File: src/rtl/leaf_seed_expand_pkg.sv
// Shared constants, state encoding and sizing helpers for the leaf seed
// expander that turns tree leaves into per-leaf XOF output streams.
package leaf_seed_expand_pkg;

    typedef enum logic [2:0] {
        S_IDLE,
        S_START,
        S_STREAM,
        S_FDONE,
        S_WACK,
        S_DONE
    } state_t;

    function automatic int lambda_of(input logic [15:0] ps);
        case (ps)
            "L3":    return 192;
            "L5":    return 256;
            default: return 128;
        endcase
    endfunction

    function automatic int words_of(input int bits);
        return bits / 32;
    endfunction

    // Leaves are the last level of a heap-ordered binary tree.
    function automatic int leaf_base_node(input int d);
        return (1 << d) - 1;
    endfunction

endpackage

File: src/rtl/leaf_seed_expand.sv
// Walks every tree leaf in order, hashes salt||leaf_seed through the shared
// XOF and forwards the expanded words, tagged by leaf, downstream.
module leaf_seed_expand
    import leaf_seed_expand_pkg::*;
#(
    parameter logic [15:0] PARAMETER_SET = "L1",
    parameter int SEED_SIZE    = lambda_of(PARAMETER_SET),
    parameter int SALT_SIZE    = 2 * lambda_of(PARAMETER_SET),
    parameter int D_HYPERCUBE  = 8,
    parameter int OUT_SIZE     = 1024,
    parameter int TREEPRG_SIZE = SEED_SIZE * (2 ** (D_HYPERCUBE + 1)) + SEED_SIZE,
    localparam int SA_W = $clog2(SALT_SIZE / 32),
    localparam int TA_W = $clog2(TREEPRG_SIZE / 32),
    localparam int HA_W = $clog2((SEED_SIZE + SALT_SIZE) / 32)
) (
    input  logic                   i_clk,
    input  logic                   i_rst,
    input  logic                   i_start,
    output logic                   o_done,
    output logic                   o_busy,
    output logic [SA_W-1:0]        o_salt_addr,
    output logic                   o_salt_rd,
    input  logic [31:0]            i_salt,
    output logic [TA_W-1:0]        o_seed_e_addr,
    output logic                   o_seed_e_rd,
    input  logic [31:0]            i_seed_e,
    output logic [31:0]            o_hash_data_in,
    input  logic [HA_W-1:0]        i_hash_addr,
    input  logic                   i_hash_rd_en,
    output logic [31:0]            o_hash_input_length,
    output logic [31:0]            o_hash_output_length,
    output logic                   o_hash_start,
    input  logic [31:0]            i_hash_data_out,
    input  logic                   i_hash_data_out_valid,
    output logic                   o_hash_data_out_ready,
    output logic                   o_hash_force_done,
    input  logic                   i_hash_force_done_ack,
    output logic [31:0]            o_share_data,
    output logic                   o_share_valid,
    input  logic                   i_share_ready,
    output logic [D_HYPERCUBE-1:0] o_share_leaf,
    output logic                   o_share_last
);

    localparam int SALT_W = words_of(SALT_SIZE);
    localparam int SEED_W = words_of(SEED_SIZE);
    localparam int NWORDS = words_of(OUT_SIZE);
    localparam int LC_W   = D_HYPERCUBE + 1;
    localparam int WC_W   = $clog2(NWORDS) + 1;
    localparam logic [LC_W-1:0] LAST_LEAF = LC_W'((1 << D_HYPERCUBE) - 1);
    localparam logic [WC_W-1:0] LAST_WORD = WC_W'(NWORDS - 1);

    state_t            state_q;
    logic [LC_W-1:0]   leaf_q;
    logic [WC_W-1:0]   word_q;
    logic              start_q;
    logic              fdone_q;
    logic              done_q;
    logic              busy_q;
    logic [HA_W-1:0]   haddr_q;
    logic              hrd_q;

    logic              in_stream;
    logic              salt_sel;
    logic              xfer;
    logic [TA_W-1:0]   leaf_word_base;

    assign o_hash_input_length  = 32'(SALT_SIZE + SEED_SIZE);
    assign o_hash_output_length = 32'(OUT_SIZE);

    assign salt_sel       = i_hash_addr < HA_W'(SALT_W);
    assign leaf_word_base = TA_W'((leaf_base_node(D_HYPERCUBE) + int'(leaf_q)) * SEED_W);

    assign o_salt_rd     = i_hash_rd_en;
    assign o_seed_e_rd   = i_hash_rd_en;
    assign o_salt_addr   = (i_hash_rd_en && salt_sel) ? SA_W'(i_hash_addr) : '0;
    assign o_seed_e_addr = (i_hash_rd_en && !salt_sel)
                         ? leaf_word_base + TA_W'(i_hash_addr) - TA_W'(SALT_W)
                         : '0;

    // Memories answer one cycle after the address, so steer on the delayed address.
    assign o_hash_data_in = !hrd_q ? '0
                          : (haddr_q < HA_W'(SALT_W)) ? i_salt : i_seed_e;

    assign in_stream             = state_q == S_STREAM;
    assign o_share_valid         = in_stream && i_hash_data_out_valid;
    assign o_hash_data_out_ready = in_stream && i_share_ready;
    assign o_share_data          = in_stream ? i_hash_data_out : '0;
    assign o_share_last          = o_share_valid && (word_q == LAST_WORD);
    assign o_share_leaf          = busy_q ? leaf_q[D_HYPERCUBE-1:0] : '0;
    assign xfer                  = o_share_valid && i_share_ready;

    assign o_hash_start      = start_q;
    assign o_hash_force_done = fdone_q;
    assign o_done            = done_q;
    assign o_busy            = busy_q;

    always_ff @(posedge i_clk) begin
        if (i_rst) begin
            haddr_q <= '0;
            hrd_q   <= 1'b0;
        end else begin
            haddr_q <= i_hash_addr;
            hrd_q   <= i_hash_rd_en;
        end
    end

    always_ff @(posedge i_clk) begin
        if (i_rst) begin
            state_q <= S_IDLE;
            leaf_q  <= '0;
            word_q  <= '0;
            start_q <= 1'b0;
            fdone_q <= 1'b0;
            done_q  <= 1'b0;
            busy_q  <= 1'b0;
        end else begin
            start_q <= 1'b0;
            fdone_q <= 1'b0;
            done_q  <= 1'b0;
            case (state_q)
                S_IDLE: begin
                    if (i_start) begin
                        leaf_q  <= '0;
                        word_q  <= '0;
                        start_q <= 1'b1;
                        busy_q  <= 1'b1;
                        state_q <= S_START;
                    end
                end
                S_START: begin
                    word_q  <= '0;
                    state_q <= S_STREAM;
                end
                S_STREAM: begin
                    if (xfer) begin
                        word_q <= word_q + WC_W'(1);
                        if (word_q == LAST_WORD) begin
                            fdone_q <= 1'b1;
                            state_q <= S_FDONE;
                        end
                    end
                end
                S_FDONE: state_q <= S_WACK;
                S_WACK: begin
                    if (i_hash_force_done_ack) begin
                        if (leaf_q == LAST_LEAF) begin
                            done_q  <= 1'b1;
                            state_q <= S_DONE;
                        end else begin
                            leaf_q  <= leaf_q + LC_W'(1);
                            start_q <= 1'b1;
                            state_q <= S_START;
                        end
                    end
                end
                S_DONE: begin
                    busy_q  <= 1'b0;
                    state_q <= S_IDLE;
                end
                default: state_q <= S_IDLE;
            endcase
        end
    end

endmodule

File: config.mk
export PLATFORM = asap7
export DESIGN_NAME = leaf_seed_expand
export DESIGN_NICKNAME = d
export VERILOG_FILES = /design/src/rtl/leaf_seed_expand_pkg.sv /design/src/rtl/leaf_seed_expand.sv
export SDC_FILE = /design/constraint.sdc
export NUM_CORES = 1
export LEC_CHECK = 0
export BUFFER_PORTS_ARGS = -buffer_cell BUFx2_ASAP7_75t_R
export CORE_AREA = 1.5 1.5 12.4 13.7
export CORNER = BC
export DETAILED_ROUTE_END_ITERATION = 8
export DIE_AREA = 0 0 13.9 15.2
export PLACE_DENSITY_LB_ADDON = 0.15
export SLEW_MARGIN = 20
export SYNTH_ARGS = -nofsm -noshare
export SYNTH_HDL_FRONTEND = slang
export SYNTH_SLANG_ARGS = --single-unit
File: constraint.sdc
# times in ps, capacitances in fF
create_clock -name i_clk -period 520 [get_ports i_clk]
set_input_delay 52 -clock i_clk [delete_from_list [all_inputs] [get_ports i_clk]]
set_output_delay 52 -clock i_clk [all_outputs]
set_load 0.5 [all_outputs]
* Yosys cells after proc, flatten, opt, wreduce, memory -nomap -nowiden
Index checks and enable logic that the tools add are counted.
** Storage, ports and cells
- Flip-flop bits (word level) :: 27
- Bits of input ports :: 107
- Output and inout port bits :: 160
- Word-level logic and storage cells :: 76
** Cells by class
- Add/subtract/negate cells :: 5
- Magnitude comparators :: 2
- Equal/unequal tests :: 12
- Muxes and demuxes :: 27
- Bitwise logic cells :: 4
- Reduce and logical (&&, ||, !) cells :: 17
** Operators by type and width (count)
- 2-to-1 mux 32 bit :: 3
- 2-to-1 mux 9 bit :: 3
- 2-to-1 mux 3 bit :: 6
- one-hot mux 6 bit (3 select lines) :: 1
- one-hot mux 9 bit (2 select lines) :: 1
- one-hot mux 3 bit (5 select lines) :: 1
- adder 12 x 4 -> 12 bit :: 1
- 2-to-1 mux 12 bit :: 1
- 2-to-1 mux 6 bit :: 2
- subtractor 12 x 4 -> 12 bit (second input constant) :: 1
- adder 8 x 9 -> 10 bit (first input constant) :: 1
- adder 9 x 1 -> 9 bit (second input constant) :: 1
- equality test 9 x 8 -> 1 bit (second input constant) :: 1
- < comparator 4 bit (second input constant) :: 2
- 2-to-1 mux 8 bit :: 1
- AND reduction 4 bit :: 2
- adder 6 x 1 -> 6 bit (second input constant) :: 1
- equality test 3 x 2 -> 1 bit (second input constant) :: 2
- equality test 3 bit (second input constant) :: 2
- equality test 6 x 5 -> 1 bit (second input constant) :: 1
- logical AND 1 bit :: 6
- 2-to-1 mux 1 bit :: 6
- inequality test 2 bit (second input constant) :: 3
- OR reduction 3 bit :: 2
- 10 further kinds :: 16

* Logic depth before layout (Yosys ltp)
Gate-level depths: netlist of the first run.
- Depth in word-level cells :: 5
- Mapped depth :: 10
- Depth with buffers taken out :: 9

* Worst setup path after synthesis of the first run
Ideal clock, no wire load.
- Path kind :: input to output
- Start point :: input port i_hash_addr[3]
- End point :: output port o_seed_e_addr[11]
- Data arrival time :: 249.2 ps
- Data required time :: 468.0 ps
- Path slack :: 218.8 ps
- Cell stages on the path :: 10
- Buffers on the path :: 1
- Cell sequence :: BUFx2 > INVx1 > OA211x2 > OA21x2 > FAx1 > OR2x4 > OR5x1 > AO21x1 > OA21x2 > NOR2x1
** Between the ends
- Cells in the longest elaborated chain, start to end :: 4
- Elaborated cells on any way between the ends :: 6
- Classes of those cells :: add/sub (2); order compare (1); mux (1); reduce/logical (2)
** RTL lines
- start, declared :: line leaf_seed_expand.sv:28 : input logic [HA_W-1:0] i_hash_addr,
- parallel branches: the longest is 3 deep, another holds adder 12 x 4 -> 12 bit
- 2-to-1 mux 12 bit * :: line leaf_seed_expand.sv:78 : ? leaf_word_base + TA_W'(i_hash_addr) - TA_W'(SALT_W)
- end, declared :: line leaf_seed_expand.sv:24 : output logic [TA_W-1:0] o_seed_e_addr,
Mark *: on every way between the ends.

* Worst setup path in the final report of the first run
- Start point :: register leaf_q[0]
- End point :: output port o_seed_e_addr[9]
** Between the ends
- Cells in the longest elaborated chain, start to end :: 4
** RTL lines
- start, declared :: line leaf_seed_expand.sv:54 : logic [LC_W-1:0] leaf_q;
- start signal, assigned :: line leaf_seed_expand.sv:151 : leaf_q <= leaf_q + LC_W'(1);
- adder 8 x 9 -> 10 bit :: line leaf_seed_expand.sv:72 : assign leaf_word_base = TA_W'((leaf_base_node(D_HYPERCUBE) + int'(leaf_q)) * SEED_W);
- adder 12 x 4 -> 12 bit :: line leaf_seed_expand.sv:78
- subtractor 12 x 4 -> 12 bit :: line leaf_seed_expand.sv:78
- 2-to-1 mux 12 bit :: line leaf_seed_expand.sv:78
Every way passes these cells.

==> impl.org, run 1 <==
** Outcome
- The run finished with clean final reports.

** STA
- Subtracting the final worst setup slack from the clock period gives 356 ps.
- The total count of hold-check failures in the final report came to 0.
- Maximum clock rate :: 2810 MHz
- Share of the clock period used by the worst path after layout :: 0.684
- Summed over all failing endpoints, the final setup total negative slack is 0 ps.
- Max_slew headroom :: 0.341
- Unrepaired setup endpoints after global routing :: false
- The max-slew violation count came to 0.
- Pin slew with the least headroom to its limit :: 211 ps
- Across the routed clock network, the largest skew measured is 2.90 ps.
- Total setup violations reported at the end of the flow :: 0

** Finish
- Top flop regs :: leaf_q x9, word_q x6, state_q x3
- The area growth from synthesis to layout is 28.8%.
- The library cell used most frequently in the layout, excluding fill and tap cells, is BUFx2_ASAP7_75t_R.
- Number of flip-flops under the largest register name :: 9
- Count of placed standard cells in the final layout, fillers left out :: 751
- Net total in the final layout :: 772
- The top cell types in the final layout, fill and taps aside, are 202 x BUFx2_ASAP7_75t_R, 61 x TIELOx1_ASAP7_75t_R, 59 x INVx1_ASAP7_75t_R, 49 x AND2x2_ASAP7_75t_R, 48 x NOR2x1_ASAP7_75t_R.
- Of the cells placed in the final design, the portion with a size suffix greater than 1 is 0.505.
- Summing all non-filler instances in the final layout gives an area of 60.8 µm².
- Register bank with the most flops :: leaf_q
- Antenna Cells :: 0

** Synthesis
- Sequential-to-total area share from yosys stat :: 0.148
- In the synthesized netlist the dominant register cell turns out to be DFFHQNx1_ASAP7_75t_R.
- The synthesized netlist occupies a cell area of 47.2 µm².
- Total number of yosys warnings :: 1
- Number of distinct standard cells referenced by the synthesized netlist :: 40
- Synthesized instance count :: 491
- A synthesized cell averages 0.0962 µm².
- The synthesized design contains 24 register bits.
- For this run, asynchronously set or reset flops after synthesis account for 0.

** Drt
- DR WL/cell :: 1.86 µm
- For this run, design rule violations remaining after detail routing come to 0.
- Count of routing violations after the opening detailed-route iteration :: 71
- Sum of routed wire length over all layers :: 1400 µm
- The routed layout has 4335 vias.
- Vias/cell :: 5.77
- The detail route stage leaves a number of antenna-violating nets equal to 0.
- First-pass iteration count of the detailed router :: 2

** Floorplan
- Initial Util :: 0.366
- Height of the die :: 15.2 µm
- Placeable core region :: 129 µm²
- Die outline area :: 211 µm²
- After floorplanning, the core was divided into 44 placement rows.
- Die Span X :: 13.9 µm
- Pin placement for this block handled 267 I/O pins.

** Worst setup path
- The worst setup path is of the reg -> out kind.
- Endpoint of the worst-slack reg-to-reg timing path :: state_q[0]
- Start of the worst register-to-register path :: state_q[2]
- STA puts the critical path data required time at 468 ps.
- Critical path destination :: o_seed_e_addr[9]
- Element type at the critical path end :: primary output
- The number of cells on the worst reg-to-reg path is 5.
- Worst-case register-to-register setup slack :: 276 ps
- The worst setup path is launched from a flop.
- Of all nets on the critical path, the largest fanout is 14.
- Crit path arrival time :: 304 ps
- The most critical setup path has its startpoint at leaf_q[0].

** Run
- Max Cap Violations :: 0

** Placement
- Number of buffers added on ports :: 202
- Cell Count Post-Placement :: 745
- Routability-driven placement finished with a final weighted congestion of 0.591.
- Half-perimeter wire length of the detailed placement result :: 1210 µm
- The placed instances occupy a cell area of 60.0 µm².

** CTS
- TritonCTS built the clock tree.
- In this run, post-CTS repair resized a total of 0 instances.
- Clock latency on the worst-skew pair, taken at its later pin, is 41 ps.
- Number of buffers inserted to repair setup after CTS :: 0
- In this run, CTS created clock tree buffers numbering 3.
- The clock passes through at most 2 buffers.
- Master cell of the clock root buffer :: BUFx4_ASAP7_75t_R
- Total number of clock tree sinks :: 24
- The number of hold buffers added after CTS was 0.
- In this run the number of H-tree levels came out at 1.
- After clock tree synthesis, the clock-pin slew on the worst setup and hold paths is 21 ps.

** Hold path
- The path class of the tightest hold or removal check is in -> reg.

** GRT
- The via count of the first global-routing pass was 4110.
- Largest net degree at the start of global routing :: 65
- First-pass GRT wire length :: 2070 µm
- For this run the aggregate overflow at the end of global routing stands at 0.
- Total global-route track usage :: 0.0740

** Power
- In this run the power density over the cells is 3860 nW/µm².
- Total leakage power :: 37.9 nW
- Worst-case vdd ir drop :: 1.21 mV
## stage by stage
stage / total power, W / util / worst slack [ps] / hold WS (ps)
final: 0.000235 / 0.472 / 164 / 27.4
after CTS: 0.000236 / 0.468 / 164 / 28.1
after global placement: 0.000196 / 0.465 / 195 / 51.1
after global routing: 0.000245 / 0.472 / 154 / 28.4
after floorplan: 0.000166 / - / 219 / 49.3
after detailed placement: 0.000197 / 0.465 / 194 / 51.7
## worst max-delay path: stages, from the launching register on
cell and delay [ps]:
DFFHQNx1_ASAP7_75t_R 68, OA211x2_ASAP7_75t_R 46, OA21x2_ASAP7_75t_R 15, FAx1_ASAP7_75t_R 28
AOI211x1_ASAP7_75t_R 15, AO21x1_ASAP7_75t_R 20, AO32x1_ASAP7_75t_R 25, OR3x1_ASAP7_75t_R 23
AOI21x1_ASAP7_75t_R 8, BUFx2_ASAP7_75t_R 14
## logic make-up (layout without fill, tap and decap cells)
logic type	count (synthesis)	in the layout	synth area share
and+or+nand+nor	201	201	0.387
buffers and inverters	157	267	0.208
AOI/OAI and AO/OA	97	97	0.219
DFF	24	24	0.148
xor gates and xnor gates	9	9	0.0306
other	2	64	0.00185
adders and majority gates	1	1	0.00432
## per-layer routing
layer	track usage	vias to the layer above	share of wire	wire length [µm]
M7	0	-	0	0
M6	0	0	0	0
M5	0.0342	0	0.10	141
M4	0.0491	139	0.15	212
M3	0.135	356	0.40	565
M2	0.147	2060	0.34	478
M1	-	1780	-	-
## worst min-delay path by stage
stage,from,endpoint,slack [ps],cells past startpoint
6_report,i_rst,word_q[1],27,2
5_1_grt,i_rst,word_q[1],28,2
4_1_cts,i_rst,word_q[3],28,2
3_5_place_dp,word_q[4],word_q[4],52,2
3_3_place_gp,word_q[4],word_q[4],51,2
2_1_floorplan,word_q[4],word_q[4],49,2
## layout make-up
class / instances / area (µm²)
fill: 709 / 68.1
multi-input combinational: 308 / 30.3
timing repair buffer: 204 / 15.2
sequential: 24 / 7.01
tie: 64 / 2.80
inverter: 59 / 2.58
tap: 88 / 2.57
clock buffer: 4 / 0.423
## cells in the mapped netlist (2+ instances only)
cell type             number  area share
AND2x2_ASAP7_75t_R        49       0.091
AND3x1_ASAP7_75t_R        19       0.035
AND4x1_ASAP7_75t_R         5       0.011
AO21x1_ASAP7_75t_R        23       0.043
AO32x1_ASAP7_75t_R         2      0.0049
AO32x2_ASAP7_75t_R         4       0.011
AOI21x1_ASAP7_75t_R        8       0.020
BUFx2_ASAP7_75t_R         96        0.15
DFFHQNx1_ASAP7_75t_R      24        0.15
INVx1_ASAP7_75t_R         59       0.055
NAND2x1_ASAP7_75t_R       47       0.087
NOR2x1_ASAP7_75t_R        48       0.089
NOR3x1_ASAP7_75t_R         2      0.0068
OA211x2_ASAP7_75t_R        6       0.015
OA21x2_ASAP7_75t_R        45       0.097
OAI21x1_ASAP7_75t_R        5       0.012
OR2x2_ASAP7_75t_R          3      0.0056
OR2x4_ASAP7_75t_R          2      0.0049
OR3x1_ASAP7_75t_R         12       0.022
OR4x1_ASAP7_75t_R          4      0.0086
OR5x1_ASAP7_75t_R          2      0.0049
XNOR2x2_ASAP7_75t_R        8       0.027
## power breakdown
part	leakage, nW	switching, W	internal (W)
clock	0.315	0.0000217	0.0000186
combinational	33.7	0.0000468	0.0000653
sequential	3.97	0.00000971	0.0000730
total	37.9	0.0000782	0.000157
(Power assumes the default switching activity.)
==> inputs of run 2 (changes only) <==
clock period = 360 ps   (was 520 ps; I/O delays follow)
==> run 2 against run 1 <==
Effect of this change: count of clock-buffer cells in the layout fell by 1; sequential share of layout area about the same; non-clock buffer count up 1; die area did not move; critical path depth unchanged; combinational power grew 47%; design area decreased by 0.26%; register-to-register slack worse by 160 ps; total power grew 43%; first-iteration DRC count increased by 4.2%; via count grew 1.2%; critical path type unchanged; highest routed layer unchanged.
==> impl.org, run 2 (synthesis results as in run 1) <==
** Placement
- Number of buffers added on ports :: 202 (unchanged)
- Cell Count Post-Placement :: 748 (+0.40%)
- Half-perimeter wire length of the detailed placement result :: 1220 µm (+0.83%)
- Pre-CTS setup slack :: 63.6 ps (-130 ps)
- Cell area after placement :: 60.3 µm² (+0.53%)
- The routability congestion estimate from global placement is 0.587 (-0.63%).

** Power
- The portion of total power attributed to combinational logic is 0.490 (+0.013).
- Sequential Power Share :: 0.344 (-0.008)
- Internal Dissipation :: 0.000220 W (+40%)
- Total leakage power :: 37.6 nW (-0.84%)
- Share of total power consumed by net switching :: 0.346 (+0.0133)
- Post-layout power :: 0.000336 W (+43%)
- The switching power is 0.000116 W (+48%).
- Worst-case vdd ir drop :: 2.97 mV (+140%)
- The ratio of total power to cell area came to 5530 nW/µm² (+43%).
- The part of the total power dissipated in the clock network came to 0.166 (-0.005).

** STA
- Setup TNS after final layout :: 0 ps (unchanged)
- The total count of hold-check failures in the final report is 0 (unchanged).
- Total setup violations reported at the end of the flow :: 0 (unchanged)
- Worst Slack Setup Final :: 14.9 ps (-149 ps)
- Unrepaired setup endpoints after global routing :: false
- Based on the critical path, the design can be clocked at up to 2900 MHz.
- In the finished design, the share of the clock period the worst path needs comes to 0.959.
- Shortest clock period the worst path allows after layout :: 345 ps
- The max-slew violation count was 0 (unchanged).
- The transition time at the pin with the least slew margin came to 148 ps (-62.9 ps).
- The worst clock skew is 2.39 ps (-0.511 ps).
- Max_slew headroom :: 0.538 (+0.197)

** Floorplan
- The overall die area came to 211 µm² (unchanged).
- Height of the die :: 15.2 µm (unchanged)
- Die Span X :: 13.9 µm (unchanged)
- The number of top-level design ports came to 267 (unchanged).
- Placeable core region :: 129 µm² (unchanged)
- The total number of placement rows was 44 (unchanged).
- The starting density of the core is 0.366 (unchanged).

** GRT
- The wire length of the first global-routing pass was 2120 µm (+2.4%).
- The aggregate global routing overflow came to 0 (unchanged).
- The global-route total usage across every layer is 0.0754 (+0.00133).
- Largest net degree at the start of global routing :: 43 (-34%)
- The via count of the first global-routing pass was 4118 (+0.19%).

** Hold path
- Worst hold-check path type :: in -> reg
- Startpoint of the most critical hold path :: i_rst

** Finish
- Leaving out fill and tap cells, the most frequent cell in the layout is BUFx2_ASAP7_75t_R.
- The total of fill cells in the finished design is 742 (+4.7%).
- Storage cell area :: 7.01 µm² (unchanged)
- In the layout the commonest cells are 202 x BUFx2_ASAP7_75t_R, 61 x TIELOx1_ASAP7_75t_R, 59 x INVx1_ASAP7_75t_R, 49 x AND2x2_ASAP7_75t_R, 48 x NOR2x1_ASAP7_75t_R.
- The multi-input logic area was 30.3 µm² (unchanged).
- Fraction of final layout cells sized beyond drive strength 1 :: 0.506 (+0.000745)
- Number of flip-flops under the largest register name :: 9 (unchanged)
- Summed area of non-filler cells in the final layout :: 60.7 µm² (-0.26%)
- Register bank with the most flops :: leaf_q
- Net total in the final layout :: 773 (+0.13%)
- The count of antenna diodes in the layout came to 0 (unchanged).
- The largest registers in the layout are leaf_q x9, word_q x6, state_q x3.
- Count of placed standard cells in the final layout, fillers left out :: 752 (+0.13%)
- Compared with the post-synthesis result, the final layout area differs by 28.5%.

** Worst setup path
- Crit path arrival time :: 309 ps (+5 ps)
- Crit path kind :: reg -> out
- Element type at the critical path end :: primary output
- The largest fanout on the critical path is 14 (unchanged).
- Series of cell instances along the critical path :: OA211x2 -> OA21x2 -> FAx1 -> AOI211x1 -> AO21x1 -> AO32x1 -> OR3x1 -> AOI21x1 -> BUFx2
- The worst setup path is launched from a flop.
- The endpoint required time on the critical path was 324 ps (-144 ps).
- Highest cell delay on the worst timing path :: 70 ps (about the same)
- Worst setup startpoint :: leaf_q[0]
- The slowest stage of the critical path belongs to the cell DFFHQNx1_ASAP7_75t_R.
- The worst register-to-register path begins at state_q[2].

** CTS
- The buffer depth of the longest clock path came to 2 (unchanged).
- H-Tree Level Count :: 1 (unchanged)
- The number of cells upsized or downsized after cts was 0 (unchanged).
- Number of buffers inserted to repair setup after CTS :: 0 (unchanged)
- Master cell of the clock root buffer :: BUFx4_ASAP7_75t_R
- Cts-stage hold buffer count :: 0 (unchanged)
- Insertion delay to the later sink of the worst-skew pair :: 41 ps (about the same)
- Total number of clock tree sinks :: 24 (unchanged)
- The clock transition at the registers of the reported paths came to 21 ps (about the same).
- Number of buffers inserted during clock tree synthesis :: 3 (unchanged)
- TritonCTS clock tree :: built

** Drt
- The number of routed nets with antenna violations came to 0 (unchanged).
- First-pass iteration count of the detailed router :: 3 (+1)
- The DRC violation count after routing was 0 (unchanged).
- DR WL/cell :: 1.87 µm (+0.80%)
- Vias/cell :: 5.84 (+1.1%)
- The number of vias in the routed layout is 4389 (+1.2%).
- Sum of routed wire length over all layers :: 1410 µm (+0.93%)
- The DRC violation total after the first TritonRoute iteration is 74 (+4.2%).

** Run
- The max-capacitance violation count came to 0 (unchanged).

** Outcome
- The flow ran to the end, and the final reports show no timing, DRC or antenna violations.
[run 2: changes by cell type in the layout (fill, tap and decap cells not counted), sizes merged]
cell,delta
INV,+1
[run 2: power by group through the flow]
stage	registers (W)	clock network (W)	logic, W
after floorplan	0.000111	0	0.000129
after global placement	0.000120	0	0.000163
after detailed placement	0.000120	0	0.000164
after CTS	0.000116	0.0000572	0.000165
after global routing	0.000116	0.0000597	0.000174
final	0.000115	0.0000557	0.000165
[run 2: routing by layer]
metal | global-route usage | wire length (µm) | part of all wire
M3 | 0.140 | 573 | 0.41
M4 | 0.0511 | 215 | 0.15
M6 | 0 | 0 | 0
M2 | 0.153 | 493 | 0.35
M7 | 0 | 0 | 0
M5 | 0.0259 | 127 | 0.090
[run 2: final timing paths]
kind / to / slack, ps / cells past startpoint
max: o_seed_e_addr[9] / 15 / 9
min: word_q[3] / 12 / 2
max reg2reg: state_q[0] / 111 / 6
min reg2reg: word_q[1] / 52 / 2
[run 2: layout make-up]
class / instances / area share
Multi-Input combinational cell: 308 / 0.499
Timing Repair Buffer: 205 / 0.248
Sequential cell: 24 / 0.116
Tie cell: 64 / 0.0461
Inverter: 59 / 0.0425
Tap cell: 88 / 0.0423
Clock buffer: 3 / 0.00505
Clock inverter: 1 / 0.00120
[run 2: stage by stage]
step,util,hold WS (ps)
after global routing,0.471,13.2
final,0.471,12.1
after global placement,0.468,51.3
after detailed placement,0.468,51.9
after floorplan,-,49.3
after CTS,0.471,12.2
[run 2: critical path, delay by kind of cell, from the launching register on]
kind                     cells  cell delay, ps
adder cells (fa/ha/maj)      1              29
AND/OR/NAND/NOR              1              23
AO/OA/AOI/OAI                6             130
buffers and inverters        1              14
flip-flops                   1              70
==> inputs of run 3 (changes only) <==
CORE_AREA = 1.5 1.5 13.8 15.2   (was 1.5 1.5 12.4 13.7)
DIE_AREA = 0 0 15.3 16.7   (was 0 0 13.9 15.2)
==> run 3 against run 2 <==
Effect of this change: critical endpoint unchanged; total power rose by 0.60%; clock skew fell by 0.54 ps; flip-flop and latch count did not move; worst hold slack improved by 0.31 ps; non-clock buffer count did not move; sequential power barely moved; design area rose by 0.65%; core utilization fell by 10 points.
==> impl.org, run 3 (synthesis results as in run 1) <==
** CTS
- The clock transition at the registers of the reported paths was 20 ps (about the same).
- Master cell of the clock root buffer :: BUFx4_ASAP7_75t_R
- The H-tree depth came to 1 (unchanged).
- Number of buffers inserted during clock tree synthesis :: 3 (unchanged)
- Bufs on Longest Clock Path :: 2 (unchanged)
- Total number of clock tree sinks :: 24 (unchanged)
- TritonCTS built the clock tree.
- The buffers inserted during post-CTS setup optimization came to 0 (unchanged).
- Cts-stage hold buffer count :: 0 (unchanged)
- Insertion delay to the later sink of the worst-skew pair :: 40 ps (about the same)
- Post-cts sizing count :: 0 (unchanged)

** Placement
- Half-perimeter wire length of the detailed placement result :: 1260 µm (+3.7%)
- Number of buffers added on ports :: 202 (unchanged)
- Pre-CTS setup slack :: 63.3 ps (-0.205 ps)
- The routability congestion estimate from global placement came to 0.561 (-4.6%).
- Cell area after placement :: 60.7 µm² (+0.58%)

** STA
- Setup TNS after final layout :: 0 ps (unchanged)
- The shortest clock period the worst path allows after layout came to 343 ps (-2.46 ps).
- The worst-case hold slack was 12.4 ps (+0.312 ps).
- The transition time at the pin with the least slew margin was 100 ps (-47.6 ps).
- Final Max Tran Viols :: 0 (unchanged)
- The total count of hold-check failures in the final report came to 0 (unchanged).
- Worst Slack Setup Final :: 17.3 ps (+2.46 ps)
- Maximum clock rate :: 2920 MHz (+0.72%)
- Worst Skew :: 1.85 ps (-0.536 ps)
- Max_slew headroom :: 0.687 (+0.149)
- The number of setup violations in the final report was 0 (unchanged).
- Share of the clock period used by the worst path after layout :: 0.952 (-0.00682)
- Setup repair after global routing left no endpoint under its margin.

** Finish
- Growth of design area from synthesis to finish :: 29.3%
- Antenna Cells :: 0 (unchanged)
- The register with the most flip-flops in the final layout is leaf_q.
- The flip-flop count of the largest register, all copies and words added was 9 (unchanged).
- The layout net count was 773 (unchanged).
- The area of all placed cells without fillers came to 61.1 µm² (+0.65%).
- The library cell used most frequently in the layout, excluding fill and tap cells, is BUFx2_ASAP7_75t_R.
- Fraction of final layout cells sized beyond drive strength 1 :: 0.506 (unchanged)
- Commonest cells after routing, fill and taps aside :: 202 x BUFx2_ASAP7_75t_R, 61 x TIELOx1_ASAP7_75t_R, 59 x INVx1_ASAP7_75t_R, 49 x AND2x2_ASAP7_75t_R, 48 x NOR2x1_ASAP7_75t_R
- In the final layout, the registers with the most flip-flops are leaf_q x9, word_q x6, state_q x3.

** GRT
- The maximum number of pins on one net before global-route repair is 41 (-4.7%).
- Number of global-route vias before repair :: 4257 (+3.4%)
- First-pass GRT wire length :: 2170 µm (+2.4%)
- The global-route total usage across every layer came to 0.0653 (-0.0101).
- The aggregate global routing overflow came to 0 (unchanged).

** Power
- Sequential Power Share :: 0.343 (about the same)
- Power per cell area :: 5530 nW/µm² (about the same)
- The maximum vdd drop came to 1.30 mV (-56%).
- Total leakage power :: 37.7 nW (+0.10%)
- Share of total power consumed by net switching :: 0.338 (-0.00815)
- Net Sw Power :: 0.000114 W (-1.8%)
- The internal power component came to 0.000224 W (+1.9%).
- The portion of total power attributed to combinational logic came to 0.483 (-0.007).
- The part of the total power dissipated in the clock network is 0.174 (+0.008).

** Floorplan
- Height of the die :: 16.7 µm (+9.9%)
- Number of placement rows :: 50 (+14%)
- The starting density of the core was 0.285 (-0.0809).
- Die outline area :: 256 µm² (+21%)
- The overall die width was 15.3 µm (+10%).
- Placeable core region :: 165 µm² (+28%)
- Ports placed on the boundary :: 267 (unchanged)

** Drt
- The number of vias in the routed layout came to 4337 (-1.2%).
- Total M3 wirelength after detailed routing :: 625 µm (+9.1%)
- First-pass iteration count of the detailed router :: 3 (unchanged)
- The routed wire length was 1450 µm (+3.1%).
- Sum of M4 wire segment lengths after detailed routing :: 194 µm (-9.8%)
- The DRC violation count after routing is 0 (unchanged).
- The average detailed-routed wire length per instance was 1.90 µm (+1.4%).
- The via count normalized by instance count came to 5.68 (-2.7%).
- The number of routed nets with antenna violations came to 0 (unchanged).
- The wire length on M2 is 483 µm (-2.0%).
- The DRC violation total after the first TritonRoute iteration is 93 (+26%).

** Worst setup path
- Buffers plus inverters on the worst setup path :: 1 (unchanged)
- The worst setup path is of the reg -> out kind.
- Highest cell delay on the worst timing path :: 69 ps (about the same)
- STA classifies the critical path endpoint as a primary output.
- The arrival time at the worst endpoint came to 307 ps (-2 ps).
- Series of cell instances along the critical path :: OA211x2 -> OA21x2 -> FAx1 -> AOI211x1 -> AO21x1 -> AO32x1 -> OR3x1 -> AOI21x1 -> BUFx2
- The largest individual stage delay along the critical path comes from the cell DFFHQNx1_ASAP7_75t_R.
- Grouping stages by cell kind, the critical path spends the most delay in compound AO/OA/AOI/OAI gates.
- Max Fanout on Critical Path :: 14 (unchanged)
- Required time of the critical path :: 324 ps (about the same)
- Crit path launch type :: flop

** Hold path
- Worst hold-check path type :: in -> reg

** Outcome
- Outcome :: finished clean

** Run
- The max-capacitance violation count came to 0 (unchanged).
==> run 3: cell types whose count changed in the layout (fill, tap and decap cells not counted) <==
cell	change
BUFx4f_ASAP7_75t_R	+1
INVx3_ASAP7_75t_R	-1
==> run 3: through the flow <==
| stage | util | cells | total power (W) |
|---|---|---|---|
| final | 0.369 | 764 | 0.000338 |
| after global routing | 0.369 | 764 | 0.000353 |
| after global placement | 0.367 | 760 | 0.000282 |
| after detailed placement | 0.367 | 760 | 0.000283 |
| after floorplan | - | 553 | 0.000240 |
| after CTS | 0.369 | 764 | 0.000340 |
==> run 3: routing by layer <==
| metal | up-vias | track usage | part of all wire |
|---|---|---|---|
| M7 | - | 0 | 0 |
| M6 | 0 | 0 | 0 |
| M5 | 0 | 0.0391 | 0.10 |
| M4 | 132 | 0.0368 | 0.13 |
| M3 | 354 | 0.125 | 0.43 |
| M2 | 2069 | 0.121 | 0.33 |
| M1 | 1782 | - | - |
==> run 3: final cells by class <==
class                      instances  area (µm²)
clock buffer                       4       0.423
fill                             895         104
inverter                          59        2.58
multi-input combinational        308        30.3
sequential                        24        7.01
tap                              100        2.92
tie                               64        2.80
timing repair buffer             205        15.0
==> run 3: path summary, 6_finish.rpt <==
path	from	depth (start not counted)	slack, ps	end
worst max-delay path	leaf_q[0]	9	17	o_seed_e_addr[9]
worst min-delay path	i_rst	2	12	word_q[1]
worst max register to register	leaf_q[1]	5	127	leaf_q[4]
worst min register to register	word_q[4]	2	52	word_q[4]
==> run 3: power by group through the flow <==
stage                     logic [W]  registers (W)  clock network, W
after floorplan            0.000129       0.000111                 0
after global placement     0.000162       0.000120                 0
after detailed placement   0.000163       0.000120                 0
after CTS                  0.000164       0.000116         0.0000608
after global routing       0.000173       0.000116         0.0000636
final                      0.000163       0.000116         0.0000588
